### src/rtl/mem_arbiter.sv
// Single-port RAM arbiter between instruction fetch and the load/store path.
// Data wins ties, bounded by a fetch starvation guard; a watchdog flags a silent RAM.
module mem_arbiter #(
   parameter int unsigned DLIMIT   = 4,
   parameter int unsigned WAIT_MAX = 255
) (
   input  logic        CLK,
   input  logic        RST,
   input  logic        iREN,
   input  logic [31:0] iaddr,
   output logic        iwait,
   output logic [31:0] iload,
   input  logic        dREN,
   input  logic        dWEN,
   input  logic [31:0] daddr,
   input  logic [31:0] dstore,
   output logic        dwait,
   output logic [31:0] dload,
   output logic        ram_ren,
   output logic        ram_wen,
   output logic [31:0] ram_addr,
   output logic [31:0] ram_wdata,
   input  logic [31:0] ram_rdata,
   input  logic        ram_rdy,
   output logic        err
);

   localparam int unsigned CW = $clog2(DLIMIT + 1);
   localparam logic [CW-1:0] DL = CW'(DLIMIT);
   localparam logic [7:0] WM = 8'(WAIT_MAX);

   typedef enum logic [1:0] {IDLE, IGNT, DGNT} state_t;

   state_t        r_state;
   state_t        w_next;
   logic [CW-1:0] r_dcnt;
   logic [7:0]    r_wdog;
   logic          r_err;
   logic          r_ren;
   logic          r_wen;
   logic [31:0]   r_addr;
   logic [31:0]   r_wdata;

   logic w_dreq;
   logic w_dwin;
   logic w_icomp;
   logic w_dcomp;
   logic w_tout;

   assign w_dreq  = dREN | dWEN;
   assign w_dwin  = w_dreq && (!iREN || (r_dcnt < DL));
   // a requester that dropped its enable never completes, even on ram_rdy
   assign w_icomp = (r_state == IGNT) && iREN && ram_rdy;
   assign w_dcomp = (r_state == DGNT) && w_dreq && ram_rdy;
   assign w_tout  = (r_state != IDLE) && !ram_rdy && (r_wdog == WM);

   always_ff @(posedge CLK or posedge RST) begin
      if (RST) r_state <= IDLE;
      else     r_state <= w_next;
   end

   always_comb begin
      w_next = r_state;
      unique case (r_state)
         IDLE: begin
            if (w_dwin)    w_next = DGNT;
            else if (iREN) w_next = IGNT;
            else           w_next = IDLE;
         end
         IGNT: begin
            if (!iREN || ram_rdy || w_tout) w_next = IDLE;
         end
         DGNT: begin
            if (!w_dreq || ram_rdy || w_tout) w_next = IDLE;
         end
         default: w_next = IDLE;
      endcase
   end

   always_comb begin
      iwait     = iREN && !w_icomp;
      dwait     = w_dreq && !w_dcomp;
      iload     = w_icomp ? ram_rdata : 32'h0;
      dload     = w_dcomp ? ram_rdata : 32'h0;
      ram_ren   = r_ren;
      ram_wen   = r_wen;
      ram_addr  = r_addr;
      ram_wdata = r_wdata;
      err       = r_err;
   end

   always_ff @(posedge CLK or posedge RST) begin
      if (RST) begin
         r_ren   <= 1'b0;
         r_wen   <= 1'b0;
         r_addr  <= 32'h0;
         r_wdata <= 32'h0;
         r_wdog  <= 8'h0;
      end else if (r_state == IDLE) begin
         // wdog holds the number of grant cycles including the current one
         r_wdog <= (w_next != IDLE) ? 8'd1 : 8'd0;
         if (w_next == DGNT) begin
            r_addr  <= daddr;
            r_wdata <= dstore;
            r_ren   <= !dWEN;
            r_wen   <= dWEN;
         end else if (w_next == IGNT) begin
            r_addr  <= iaddr;
            r_ren   <= 1'b1;
            r_wen   <= 1'b0;
         end
      end else if (w_next == IDLE) begin
         r_ren  <= 1'b0;
         r_wen  <= 1'b0;
         r_wdog <= 8'h0;
      end else begin
         r_wdog <= r_wdog + 8'd1;
      end
   end

   always_ff @(posedge CLK or posedge RST) begin
      if (RST) begin
         r_dcnt <= '0;
         r_err  <= 1'b0;
      end else begin
         if (w_tout) r_err <= 1'b1;
         if (w_dcomp) begin
            if (!iREN)            r_dcnt <= '0;
            else if (r_dcnt < DL) r_dcnt <= r_dcnt + 1'b1;
         end else if (w_icomp) begin
            r_dcnt <= '0;
         end
      end
   end

endmodule

### config.mk
export PLATFORM = ihp-sg13g2
export DESIGN_NAME = mem_arbiter
export DESIGN_NICKNAME = d
export VERILOG_FILES = /design/src/rtl/mem_arbiter.sv
export SDC_FILE = /design/constraint.sdc
export NUM_CORES = 1
export LEC_CHECK = 0
export ABC_CLOCK_PERIOD_IN_PS = 2700
export BUFFER_PORTS_ARGS = -buffer_cell sg13g2_buf_2
export CORE_MARGIN = 24
export CORE_UTILIZATION = 46
export CTS_BUF_LIST = sg13g2_buf_4
export CTS_CLUSTER_DIAMETER = 150
export DETAILED_ROUTE_END_ITERATION = 6
export GPL_TIMING_DRIVEN = 0
export PLACE_DENSITY = 0.83
export SYNTH_ARGS = -nofsm -noshare
export SYNTH_HDL_FRONTEND = slang
export SYNTH_SLANG_ARGS = --single-unit
### constraint.sdc
create_clock -name CLK -period 2.7 [get_ports CLK]
set_clock_uncertainty 0.1 [all_clocks]
set_input_delay 0.405 -clock CLK [delete_from_list [all_inputs] [get_ports CLK]]
set_output_delay 0.405 -clock CLK [all_outputs]
set_load 0.02 [all_outputs]
### Yosys cells after proc, flatten, opt, wreduce, memory -nomap -nowiden

Cells that the tools add are included.
W data, S select, Z words.

* add/subtract/negate cells: 2
* $lt $le $gt $ge: 1
* eq/ne operators: 7
* multiplexer cells: 23
* bitwise gates (word level): 1
* reduce and logical (&&, ||, !) cells: 31

Operator list (number)
* $mux W32: 4
* $mux W8: 2
* $mux W3: 4
* $reduce_bool A2 Y1: 5
* $logic_and A1 B1 Y1: 9
* $mux W1: 9
* $add A8 B1 Y8 const B: 1
* $eq A8 B8 Y1 const B: 1
* $reduce_and A2 Y1: 4
* $logic_not A1 Y1: 6
* $mux W2: 3
* $pmux W2 S3: 1
* $logic_or A1 B1 Y1: 5
* $eq A2 B1 Y1 const B: 2
* $eq A2 B2 Y1 const B: 2
* $logic_not A2 Y1: 2
* $add A3 B1 Y3 const B: 1
* $lt A3 B3 Y1 const B: 1
* $ne A3 B1 Y1 const B: 1
* $ne A3 B2 Y1 const B: 1
* $or A1 B1 Y1: 1

* register bits after elaboration: 80
* logic and storage cells: 73

### Depth between registers and ports, before layout

Gate-level depths: netlist (run 1).

* depth after elaboration: 10
* depth in mapped cells: 7
* gate-level depth less buffers: 4

### Worst setup path after synthesis (run 1)

OpenSTA, ideal clock, no wires.

* kind: input-to-output
* from: in iREN
* to: out iload[22]
* arrival: 1.051 ns
* required time: 2.195 ns
* setup slack: 1.144 ns
* cell stages on the path: 6
* path through: buf_4 > nand3b_1 > buf_2 > nor2_2 > buf_2 > and2_1

* word-level cells in the longest chain between the ends: 3

RTL lines
* from (decl): line 9 `input logic iREN,`
* $logic_and A1 B1 Y1 (2 in a row): line 53 `assign w_icomp = (r_state == IGNT) && iREN && ram_rdy;`
* $mux W32: line 83 `iload = w_icomp ? ram_rdata : 32'h0;`
* to (decl): line 12 `output logic [31:0] iload,`

Every way passes these cells.

### Worst setup path after layout (run 1)

* from: reg r_state[1]
* to: out dload[11]

* word-level cells in the longest chain between the ends: 4

RTL lines
* from (decl): line 34 `state_t r_state;`
* from (signal assigned): line 59 `else r_state <= w_next;`
* $eq A2 B2 Y1: line 54 `assign w_dcomp = (r_state == DGNT) && w_dreq && ram_rdy;`
* $logic_and A1 B1 Y1 (2 in a row): line 54
* $mux W32: line 84 `dload = w_dcomp ? ram_rdata : 32'h0;`
* to (decl): line 18 `output logic [31:0] dload,`

Every way passes these cells.

==> out/qor_table.md, run 1 <==
| Quantity | This run |
| --- | --- |
| Post-synthesis to final-layout area growth | 41.2% |
| Measured slew at the worst slew-check pin | 0.302 ns |
| Synthesized flop and latch total | 80 |
| Sequential Power Share | 0.517 |
| FP Rows | 32 |
| Post-DRT Antenna Nets | 0 |
| # DRC | 0 |
| Post-detailed-routing wire length | 23,100 um |
| Nature of the critical path endpoint | output pin |
| Starting DRC count in detailed routing | 219 |
| Synthesized instance count | 405 |
| Lkg Pwr | 381 nW |
| Gr usage total | 0.102 |
| Weighted congestion at the end of routability-driven global placement | 0.628 |
| Worst path required time | 2.19 ns |
| Buffers added on ports | 265 |
| Number of instances resized during post-cts repair | 0 |
| Antenna violations before repair | 0 |
| Critical setup path kind | flip-flop to output pin |
| Vias post-DR | 4,106 |
| Worst Slack Setup Final | 0.565 ns |
| Router iterations before antenna repair | 6 |
| Launching element type of the critical path | flip-flop |
| Mean cell area of the mapped netlist | 17.5 um2 |
| Area share of the largest cell type after synthesis | 0.552 |
| Reg clk slew, reported paths | 0.05 ns |
| Int Power | 3.33 mW |
| Post-route core utilization | 0.669 |
| Metal2 Wirelength | 10,800 um |
| Dominant cell type by area after synthesis | sg13g2_dfrbpq_1 |
| Crit path to | dload[11] |
| Final number of setup-violating endpoints | 0 |
| Clock sink count | 80 |
| Taps Inserted | 0 |
| Crit Reg-Reg Endpoint | ram_wdata[30]$_DFFE_PP0P_ |
| Via count of the first global-routing pass | 4,267 |
| Worst min-delay path class | input pin to flip-flop |
| Floorplan core area | 15,000 um2 |
| Synthesized netlist net count | 539 |
| Startpoint of the worst-slack reg-to-reg timing path | r_dcnt[2]$_DFFE_PP0P_ |
| Die area | 29,700 um2 |
| Total power density per cell area | 481 nW/um2 |
| Dominant register cell in the synthesized netlist | sg13g2_dfrbpq_1 |
| Mean routed wirelength per cell | 31.9 um |
| Highest Clock Rate | 468 MHz |
| Shortest period the worst path allows | 2.13 ns |
| Max-fanout violation count | 1 |
| Run status | finished with violations |
| Final clock period utilization by the worst path | 0.791 |
| Clock buffer count from CTS | 17 |
| Drt via density | 5.66 |
| Starting density of the core | 0.474 |
| Post-CTS setup repair buffer count | 0 |
| Arr. time, crit path | 1.63 ns |
| TritonCTS clock tree | done |
| Total length of routed Metal4 wires | 688 um |
| H-tree levels | 4 |
| Worst-case setup slack after placement | 0.641 ns |
| Portion of total power attributed to the clock network | 0.102 |
| Proportion of synthesized chip area in sequential cells | 0.552 |
| Latest clock arrival within the worst-skew pair | 0.28 ns |
| DIE HEIGHT | 172 um |
| Wire length of the first global-routing pass | 33,000 um |
| Hold slack | 0.193 ns |
| Commonest non-fill, non-tap cells in the layout | sg13g2_buf_2 (278), sg13g2_dfrbpq_1 (80), sg13g2_nor2_1 (74), sg13g2_and2_1 (67), sg13g2_nor3_1 (66) |
| Net switching power of the design | 1.49 mW |
| Die Width | 172 um |
| Number of primary I/O pins | 267 |
| Setup repair after global routing missed its margin | no |
| Bufs on Longest Clock Path | 2 |
| Overall overflow remaining after global route | 0 |
| Antenna Diode Count | 0 |
| Fill cell instance count of the final layout | 736 |
| Final design instance area without fill | 10,000 um2 |
| HPWL Detailed | 19,900 um |
| Fraction of layout cells with a size suffix above 1 | 0.415 |
| Cell types with the largest area share after synthesis | sg13g2_dfrbpq_1 (55%), sg13g2_and2_1 (8.6%), sg13g2_nor3_1 (8.4%) |
| Pin count of the biggest net entering global routing | 17 |
| Final max-slew violation count | 0 |
| Biggest fanout along the worst timing path | 8 |
| Buffer cell driving the clock tree root | sg13g2_buf_4 |
| Number of nets at the end of the flow | 861 |
| Sw Share | 0.309 |
| Count of endpoints failing hold in the final timing report | 0 |
| Combinational share of power | 0.381 |
| Most common cell after layout, fill and taps aside | sg13g2_buf_2 |
| Reg2Reg Setup Slack | 1.10 ns |
| Placed inst area | 9780 um2 |
| WHS Path Cells | 2 |
| Yosys warning total | 1 |
| Maxcap violations | 0 |
| Crit. Startpoint | r_state[1]$_DFF_PP0_ |
| Worst-case reg-to-reg path depth | 7 |
| Number of buffers inserted for hold repair after clock tree synthesis | 0 |
| Worst supply voltage drop on vdd | 0.00715 V |
| Synth unique cells | 26 |
| Cell area after synthesis | 7100 um2 |
| Metal3 wirelength from detailed routing | 11,700 um |
| Setup TNS Final | 0 ns |
| Failing checks | max-fanout violations |
| Worst rel slew slack | 0.880 |
==> flip-flops by register name, indices dropped and copies added, names as in the netlist <==
register,flops
err,1
r_dcnt,3
r_state,2
r_wdog,8
ram_addr,32
ram_ren,1
ram_wdata,32
ram_wen,1
==> area by class of cell <==
type | instances | area (um2) | area share
sequential | 80 | 3920 | 0.391
timing repair buffer | 303 | 2680 | 0.267
clock buffer | 17 | 247 | 0.0246
buffer | 26 | 241 | 0.0241
inverter | 6 | 32.7 | 0.00326
multi-input combinational | 293 | 2900 | 0.290
==> worst max-delay path, stage by stage (launching register included) <==
cell and delay [ns]:
sg13g2_dfrbpq_1 0.22, sg13g2_nor2b_1 0.16, sg13g2_and3_1 0.16, sg13g2_buf_2 0.09, sg13g2_buf_1 0.16, sg13g2_buf_2 0.14, sg13g2_buf_1 0.19, sg13g2_and2_1 0.13
sg13g2_buf_2 0.10
==> power groups by stage <==
stage                     Clock (mW)  Sequential [mW]  Combinational, mW
final                          0.491             2.49               1.83
after global routing           0.544             2.53               1.98
after CTS                      0.496             2.49               1.85
after detailed placement           0             2.51               1.84
after global placement             0             2.49               1.73
after floorplan                    0             2.75              0.765
==> cell usage after synthesis, types with 2 or more instances <==
master,n
sg13g2_or2_1,6
sg13g2_inv_1,6
sg13g2_nand3_1,3
sg13g2_buf_2,13
sg13g2_and2_1,67
sg13g2_buf_1,9
sg13g2_nor3_1,66
sg13g2_nand3b_1,2
sg13g2_and4_1,2
sg13g2_o21ai_1,7
sg13g2_nor2_2,2
sg13g2_xnor2_1,3
sg13g2_xor2_1,5
sg13g2_dfrbpq_1,80
sg13g2_nand4_1,4
sg13g2_a22oi_1,3
sg13g2_mux2_1,32
sg13g2_a21oi_1,4
sg13g2_a21o_1,3
sg13g2_nor2_1,74
sg13g2_nand2_1,6
sg13g2_buf_4,4
==> through the flow <==
step           power [mW]  std cells
2_1_floorplan        3.52        405
3_3_place_gp         4.22        670
3_5_place_dp         4.34        708
4_1_cts              4.83        725
5_1_grt              5.05        725
6_report             4.82        725
==> routing by layer <==
layer / GRT usage / share of wire / vias to the layer above
Metal1: - / - / 2066
Metal2: 0.232 / 0.47 / 1932
Metal3: 0.179 / 0.50 / 108
Metal4: 0.00369 / 0.030 / 0
Metal5: 0 / 0 / -
==> how the worst min path moves through the flow <==
| stage | from | endpoint | slack [ns] |
|---|---|---|---|
| floorplan | r_wdog[0]$_DFF_PP0_ | r_wdog[0]$_DFF_PP0_ | 0.21 |
| global placement | ram_ren$_DFFE_PP0P_ | ram_ren$_DFFE_PP0P_ | 0.19 |
| finish | dWEN | ram_ren$_DFFE_PP0P_ | 0.19 |
| CTS | dWEN | ram_ren$_DFFE_PP0P_ | 0.18 |
| detailed placement | ram_ren$_DFFE_PP0P_ | ram_ren$_DFFE_PP0P_ | 0.18 |
| global route | dstore[8] | ram_wdata[8]$_DFFE_PP0P_ | 0.17 |
==> logic make-up (layout without fill, tap and decap cells) <==
logic type	Yosys count	count (layout)	share of synthesized area
and+or+nand+nor	235	235	0.285
DFF	80	80	0.552
muxes	32	32	0.0818
buffers and inverters	32	352	0.0386
AOI/OAI and AO/OA	18	18	0.0261
xor gates and xnor gates	8	8	0.0164
(Power assumes the default switching activity.)
==> run 2: changes to the inputs <==
==> config.mk (replaced) <==
export PLATFORM = ihp-sg13g2
export DESIGN_NAME = mem_arbiter
export DESIGN_NICKNAME = d
export VERILOG_FILES = /design/src/rtl/mem_arbiter.sv
export SDC_FILE = /design/constraint.sdc
export NUM_CORES = 1
export LEC_CHECK = 0
export ABC_CLOCK_PERIOD_IN_PS = 1900
export BUFFER_PORTS_ARGS = -buffer_cell sg13g2_buf_2
export CORE_MARGIN = 24
export CORE_UTILIZATION = 41
export CTS_BUF_LIST = sg13g2_buf_4
export CTS_CLUSTER_DIAMETER = 150
export DETAILED_ROUTE_END_ITERATION = 6
export GPL_TIMING_DRIVEN = 0
export PLACE_DENSITY = 0.78
export SYNTH_ARGS = -nofsm -noshare
export SYNTH_HDL_FRONTEND = slang
export SYNTH_SLANG_ARGS = --single-unit
==> constraint.sdc (replaced) <==
create_clock -name CLK -period 1.9 [get_ports CLK]
set_clock_uncertainty 0.1 [all_clocks]
set_input_delay 0.285 -clock CLK [delete_from_list [all_inputs] [get_ports CLK]]
set_output_delay 0.285 -clock CLK [all_outputs]
set_load 0.02 [all_outputs]
==> out/qor_table.md, run 2 (synthesis results as in run 1) <==
| Quantity | This run |
| --- | --- |
| Die area | 32,200 um2 |
| Arr. time, crit path | 1.39 ns |
| Shortest period the worst path allows | 1.78 ns |
| DIE HEIGHT | 180 um |
| Failing checks | max-fanout violations |
| Worst path required time | 1.51 ns |
| Post-synthesis to final-layout area growth | 42.1% |
| Worst rel slew slack | 0.886 |
| WHS Path Cells | 2 |
| Reg clk slew, reported paths | 0.04 ns |
| TritonCTS clock tree | done |
| Overall overflow remaining after global route | 0 |
| Reg2Reg Setup Slack | 0.35 ns |
| Placed inst area | 9790 um2 |
| Nature of the critical path endpoint | output pin |
| Critical setup path kind | flip-flop to output pin |
| Via count of the first global-routing pass | 4,232 |
| Router iterations before antenna repair | 5 |
| Drt via density | 5.53 |
| Number of buffers inserted for hold repair after clock tree synthesis | 0 |
| Taps Inserted | 0 |
| Max-fanout violation count | 1 |
| Latest clock arrival within the worst-skew pair | 0.28 ns |
| Clock buffer count from CTS | 17 |
| Worst-case reg-to-reg path depth | 7 |
| Setup TNS Final | 0 ns |
| Bufs on Longest Clock Path | 2 |
| Final clock period utilization by the worst path | 0.935 |
| Commonest non-fill, non-tap cells in the layout | sg13g2_buf_2 (283), sg13g2_dfrbpq_1 (79), sg13g2_nor2_1 (74), sg13g2_and2_1 (67), sg13g2_nor3_1 (66) |
| FP Rows | 34 |
| Final max-slew violation count | 0 |
| Weighted congestion at the end of routability-driven global placement | 0.649 |
| Vias post-DR | 4,031 |
| Fraction of layout cells with a size suffix above 1 | 0.427 |
| Biggest fanout along the worst timing path | 8 |
| Min-Delay Startpoint | dWEN |
| Run status | finished with violations |
| Count of endpoints failing hold in the final timing report | 0 |
| Clock sink count | 80 |
| Gr usage total | 0.0922 |
| Crit Reg-Reg Endpoint | ram_wdata[1]$_DFFE_PP0P_ |
| Most common cell after layout, fill and taps aside | sg13g2_buf_2 |
| Post-DRT Antenna Nets | 0 |
| Worst min-delay path class | input pin to flip-flop |
| H-tree levels | 4 |
| Antenna violations before repair | 0 |
| Measured slew at the worst slew-check pin | 0.286 ns |
| # DRC | 0 |
| Buffers added on ports | 265 |
| Post-detailed-routing wire length | 22,900 um |
| Floorplan core area | 16,900 um2 |
| Die Width | 180 um |
| Final design instance area without fill | 10,100 um2 |
| Starting DRC count in detailed routing | 227 |
| Mean routed wirelength per cell | 31.5 um |
| Number of nets at the end of the flow | 865 |
| Launching element type of the critical path | flip-flop |
| Pin count of the biggest net entering global routing | 17 |
| Buffer cell driving the clock tree root | sg13g2_buf_4 |
| Maxcap violations | 0 |
| Highest Clock Rate | 563 MHz |
| Hold slack | 0.0761 ns |
| Final number of setup-violating endpoints | 0 |
| Fill cell instance count of the final layout | 902 |
| Total power density per cell area | 677 nW/um2 |
| Number of primary I/O pins | 267 |
| Endpoint with the worst hold slack | ram_ren$_DFFE_PP0P_ |
| HPWL Detailed | 19,600 um |
| Number of placed instances, taps included | 709 |
| Worst supply voltage drop on vdd | 0.00514 V |
| Final standard cell count with taps included and fillers excluded | 729 |
| Antenna Diode Count | 0 |
| Setup repair after global routing missed its margin | no |
| Wire length of the first global-routing pass | 32,000 um |
| Starting density of the core | 0.420 |
| Startpoint of the worst-slack reg-to-reg timing path | r_dcnt[2]$_DFFE_PP0P_ |
| Lkg Pwr | 498 nW |
| Total power draw | 6.83 mW |
run 2: changes by cell type in the layout (fill, tap and decap cells not counted), sizes merged:
cell	previous run	this run
buf	346	350
run 2: metrics by stage:
| stage | utilization | setup WS, ns |
|---|---|---|
| floorplan | - | 0.584 |
| global placement | 0.562 | 0.272 |
| detailed placement | 0.579 | 0.0314 |
| CTS | 0.594 | 0.00583 |
| global route | 0.597 | 0.00372 |
| finish | 0.597 | 0.123 |
run 2: layout make-up:
class | instances | area, um2 | share of cell area
multi-input combinational | 293 | 2910 | 0.288
inverter | 6 | 34.5 | 0.00342
buffer | 26 | 241 | 0.0239
timing repair buffer | 307 | 2730 | 0.271
clock buffer | 17 | 247 | 0.0245
sequential | 80 | 3920 | 0.389
run 2: layer usage:
metal   global-route usage  vias up  wire (um)
Metal5                   0        -          0
Metal1                   -     2063          -
Metal4            0.000997        0        414
Metal3               0.161       85      11400
Metal2               0.213     1883      11100
run 2: timing repair:
| action | CTS | global route |
|---|---|---|
| pin swaps | 0 | 1 |
| gates resized for setup | 2 | 9 |
| endpoints found under the setup margin | 23 | 47 |
| setup buffers | 0 | 3 |
run 2: power breakdown:
group,switching [mW],internal [mW]
logic,1.47,1.14
clock network,0.367,0.326
registers,0.246,3.28
total,2.08,4.75
run 2: critical path, cell delays in order (launching register included):
cell and delay, ns:
sg13g2_dfrbpq_2 0.21, sg13g2_nor2b_2 0.13, sg13g2_and3_1 0.15, sg13g2_buf_2 0.09
sg13g2_buf_4 0.11, sg13g2_buf_2 0.10, sg13g2_buf_4 0.12, sg13g2_and2_1 0.11
sg13g2_buf_2 0.11
run 2: how the worst max path moves through the flow:
stage	start	endpoint	slack, ns	cells after the start
after floorplan	iREN	iload[22]	0.58	6
after global routing	r_state[0]$_DFF_PP0_	iload[12]	0.004	7
final	r_state[1]$_DFF_PP0_	dload[28]	0.12	8
after global placement	RST	ram_wdata[10]$_DFFE_PP0P_	0.27	2
after detailed placement	iREN	ram_wdata[1]$_DFFE_PP0P_	0.03	9
after CTS	r_state[1]$_DFF_PP0_	dload[21]	0.006	8
==> run 3: changes to the inputs <==
--- a/config.mk
+++ b/config.mk
@@ -7,13 +7,16 @@
 export LEC_CHECK = 0
 export ABC_CLOCK_PERIOD_IN_PS = 1900
 export BUFFER_PORTS_ARGS = -buffer_cell sg13g2_buf_2
+export CELL_PAD_IN_SITES_DETAIL_PLACEMENT = 2
+export CELL_PAD_IN_SITES_GLOBAL_PLACEMENT = 2
+export CORE_ASPECT_RATIO = 1.2
 export CORE_MARGIN = 24
-export CORE_UTILIZATION = 41
+export CORE_UTILIZATION = 24
 export CTS_BUF_LIST = sg13g2_buf_4
 export CTS_CLUSTER_DIAMETER = 150
 export DETAILED_ROUTE_END_ITERATION = 6
 export GPL_TIMING_DRIVEN = 0
-export PLACE_DENSITY = 0.78
+export PLACE_DENSITY = 0.77
 export SYNTH_ARGS = -nofsm -noshare
 export SYNTH_HDL_FRONTEND = slang
 export SYNTH_SLANG_ARGS = --single-unit
==> out/qor_table.md, run 3 (synthesis results as in run 1) <==
| Quantity | This run |
| --- | --- |
| GR Util Metal2 | 0.184 |
| Starting density of the core | 0.244 |
| Setup TNS Final | 0 ns |
| Starting DRC count in detailed routing | 112 |
| Mean routed wirelength per cell | 38.1 um |
| Final number of setup-violating endpoints | 0 |
| Clock sink count | 80 |
| Fraction of layout cells with a size suffix above 1 | 0.428 |
| Hold slack | 0.0827 ns |
| Antenna violations before repair | 0 |
| Net switching power of the design | 2.22 mW |
| Floorplan core area | 29,100 um2 |
| Sequential Power Share | 0.508 |
| Measured slew at the worst slew-check pin | 0.261 ns |
| Reg clk slew, reported paths | 0.05 ns |
| Number of buffers inserted for hold repair after clock tree synthesis | 0 |
| Vias post-DR | 4,023 |
| GRT Metal4 Usage | 0 |
| Run status | finished with violations |
| Via count of the first global-routing pass | 4,585 |
| Commonest non-fill, non-tap cells in the layout | sg13g2_buf_2 (284), sg13g2_dfrbpq_1 (78), sg13g2_nor2_1 (74), sg13g2_and2_1 (67), sg13g2_nor3_1 (66) |
| Gr usage total | 0.0751 |
| HPWL Detailed | 23,800 um |
| Drt via density | 5.50 |
| Int Power | 4.76 mW |
| Count of cell instances traversed by the critical path | 8 |
| Final clock period utilization by the worst path | 0.935 |
| Bufs on Longest Clock Path | 2 |
| Arr. time, crit path | 1.39 ns |
| Router iterations before antenna repair | 4 |
| Sw Share | 0.318 |
| Biggest fanout along the worst timing path | 8 |
| Final design instance area without fill | 10,100 um2 |
| Buffers added on ports | 265 |
| CP delay by family, top | buffers and inverters |
| Combinational share of power | 0.388 |
| Worst min-delay path class | input pin to flip-flop |
| Worst rel slew slack | 0.896 |
| Slowest library cell on the worst path | sg13g2_dfrbpq_2 |
| Post-detailed-routing wire length | 27,800 um |
| FP Rows | 49 |
| Number of nets at the end of the flow | 867 |
| Metal3 layer usage reported by global route | 0.123 |
| Post-DRT Antenna Nets | 0 |
| Maxcap violations | 0 |
| Crit path to | dload[13] |
| Die area | 48,400 um2 |
| Taps Inserted | 0 |
| Worst-case reg-to-reg path depth | 7 |
| Overall overflow remaining after global route | 0 |
| Worst Slack Setup Final | 0.124 ns |
| Launching element type of the critical path | flip-flop |
| Worst-case setup slack after placement | -0.0709 ns |
| Ordered cell list for the critical path | nor2b_2 -> and3_1 -> buf_2 -> buf_8 -> buf_2 -> buf_2 -> and2_1 -> buf_2 |
| # DRC | 0 |
| Fill cell instance count of the final layout | 2,076 |
| Nature of the critical path endpoint | output pin |
| Reg2Reg Setup Slack | 0.21 ns |
| TritonCTS clock tree | done |
| Final max-slew violation count | 0 |
| Post-synthesis to final-layout area growth | 42.5% |
| Pin count of the biggest net entering global routing | 17 |
| Buffer cell driving the clock tree root | sg13g2_buf_4 |
| Failing checks | max-fanout violations |
| Combined buffer and inverter count along the critical path | 5 |
| Placed inst area | 9770 um2 |
| Total power density per cell area | 691 nW/um2 |
| Total power draw | 6.98 mW |
| Worst supply voltage drop on vdd | 0.00609 V |
| Worst path required time | 1.51 ns |
| Antenna Diode Count | 0 |
| Lkg Pwr | 1220 nW |
| Weighted congestion at the end of routability-driven global placement | 0.631 |
| Crit-path max cell delay | 0.21 ns |
| Latest clock arrival within the worst-skew pair | 0.29 ns |
| Startpoint of the worst-slack reg-to-reg timing path | r_dcnt[2]$_DFFE_PP0P_ |
| Wire length of the first global-routing pass | 39,100 um |
| H-tree levels | 4 |
| Crit Reg-Reg Endpoint | ram_wdata[3]$_DFFE_PP0P_ |
| Most common cell after layout, fill and taps aside | sg13g2_buf_2 |
| Max-fanout violation count | 1 |
| DIE HEIGHT | 236 um |
| Crit. Startpoint | r_state[1]$_DFF_PP0_ |
| GRT Max-Usage Layer | Metal2 |
| Clock buffer count from CTS | 17 |
| Portion of total power attributed to the clock network | 0.104 |
| Count of endpoints failing hold in the final timing report | 0 |
| Die Width | 205 um |
| Number of primary I/O pins | 267 |
| Critical setup path kind | flip-flop to output pin |
| Most repeated library cell on the critical path | sg13g2_buf_2 |
| Highest Clock Rate | 563 MHz |
| Shortest period the worst path allows | 1.78 ns |
-- run 3: cell count changes in the layout (fill, tap and decap cells not counted), sizes merged --
| cell | change |
|---|---|
| buf | +2 |
-- run 3: power by group through the flow --
stage | sequential [mW] | clock [mW] | combinational [mW]
after floorplan | 3.91 | 0 | 1.09
after global placement | 3.54 | 0 | 2.52
after detailed placement | 3.58 | 0 | 2.71
after CTS | 3.55 | 0.752 | 2.73
after global routing | 3.60 | 0.813 | 2.95
final | 3.55 | 0.725 | 2.71
-- run 3: layout make-up --
class / count / area, um2 / share of cell area
repair buffers: 309 / 2760 / 0.273
clock buffers: 17 / 247 / 0.0244
plain buffers: 26 / 241 / 0.0239
multi-input cells: 293 / 2910 / 0.288
inverters: 6 / 34.5 / 0.00341
flip-flops and latches: 80 / 3920 / 0.388
-- run 3: how the worst min path moves through the flow --
| stage | start | depth (start not counted) | end | slack [ns] |
|---|---|---|---|---|
| final | daddr[18] | 3 | ram_addr[18]$_DFFE_PP0P_ | 0.08 |
| after global routing | dstore[17] | 2 | ram_wdata[17]$_DFFE_PP0P_ | 0.04 |
| after CTS | dstore[28] | 2 | ram_wdata[28]$_DFFE_PP0P_ | 0.07 |
| after detailed placement | ram_addr[17]$_DFFE_PP0P_ | 2 | ram_addr[17]$_DFFE_PP0P_ | 0.20 |
| after global placement | ram_ren$_DFFE_PP0P_ | 2 | ram_ren$_DFFE_PP0P_ | 0.18 |
| after floorplan | r_wdog[0]$_DFF_PP0_ | 1 | r_wdog[0]$_DFF_PP0_ | 0.21 |
-- run 3: tightest hold or removal path, delay by kind of cell --
kind	cells	cell delay (ns)
buffers and inverters	1	0.06
and+or+nand+nor	2	0.10
-- run 3: what timing repair did --
action,CTS,global route
setup endpoints to repair,24,50
gates resized for setup,5,9
pin swaps,0,2
setup buffers,0,7
-- run 3: per-layer routing --
metal	share of wire	vias to the layer above	wire length, um
Metal1	-	2069	-
Metal5	0	-	0
Metal2	0.54	1928	14900
Metal4	0.0060	0	166
Metal3	0.46	26	12700
-- run 3: stage by stage --
step                std cells  utilization
detailed placement        707        0.336
CTS                       724        0.345
floorplan                 405            -
global placement          670        0.327
finish                    731        0.348
global route              731        0.348
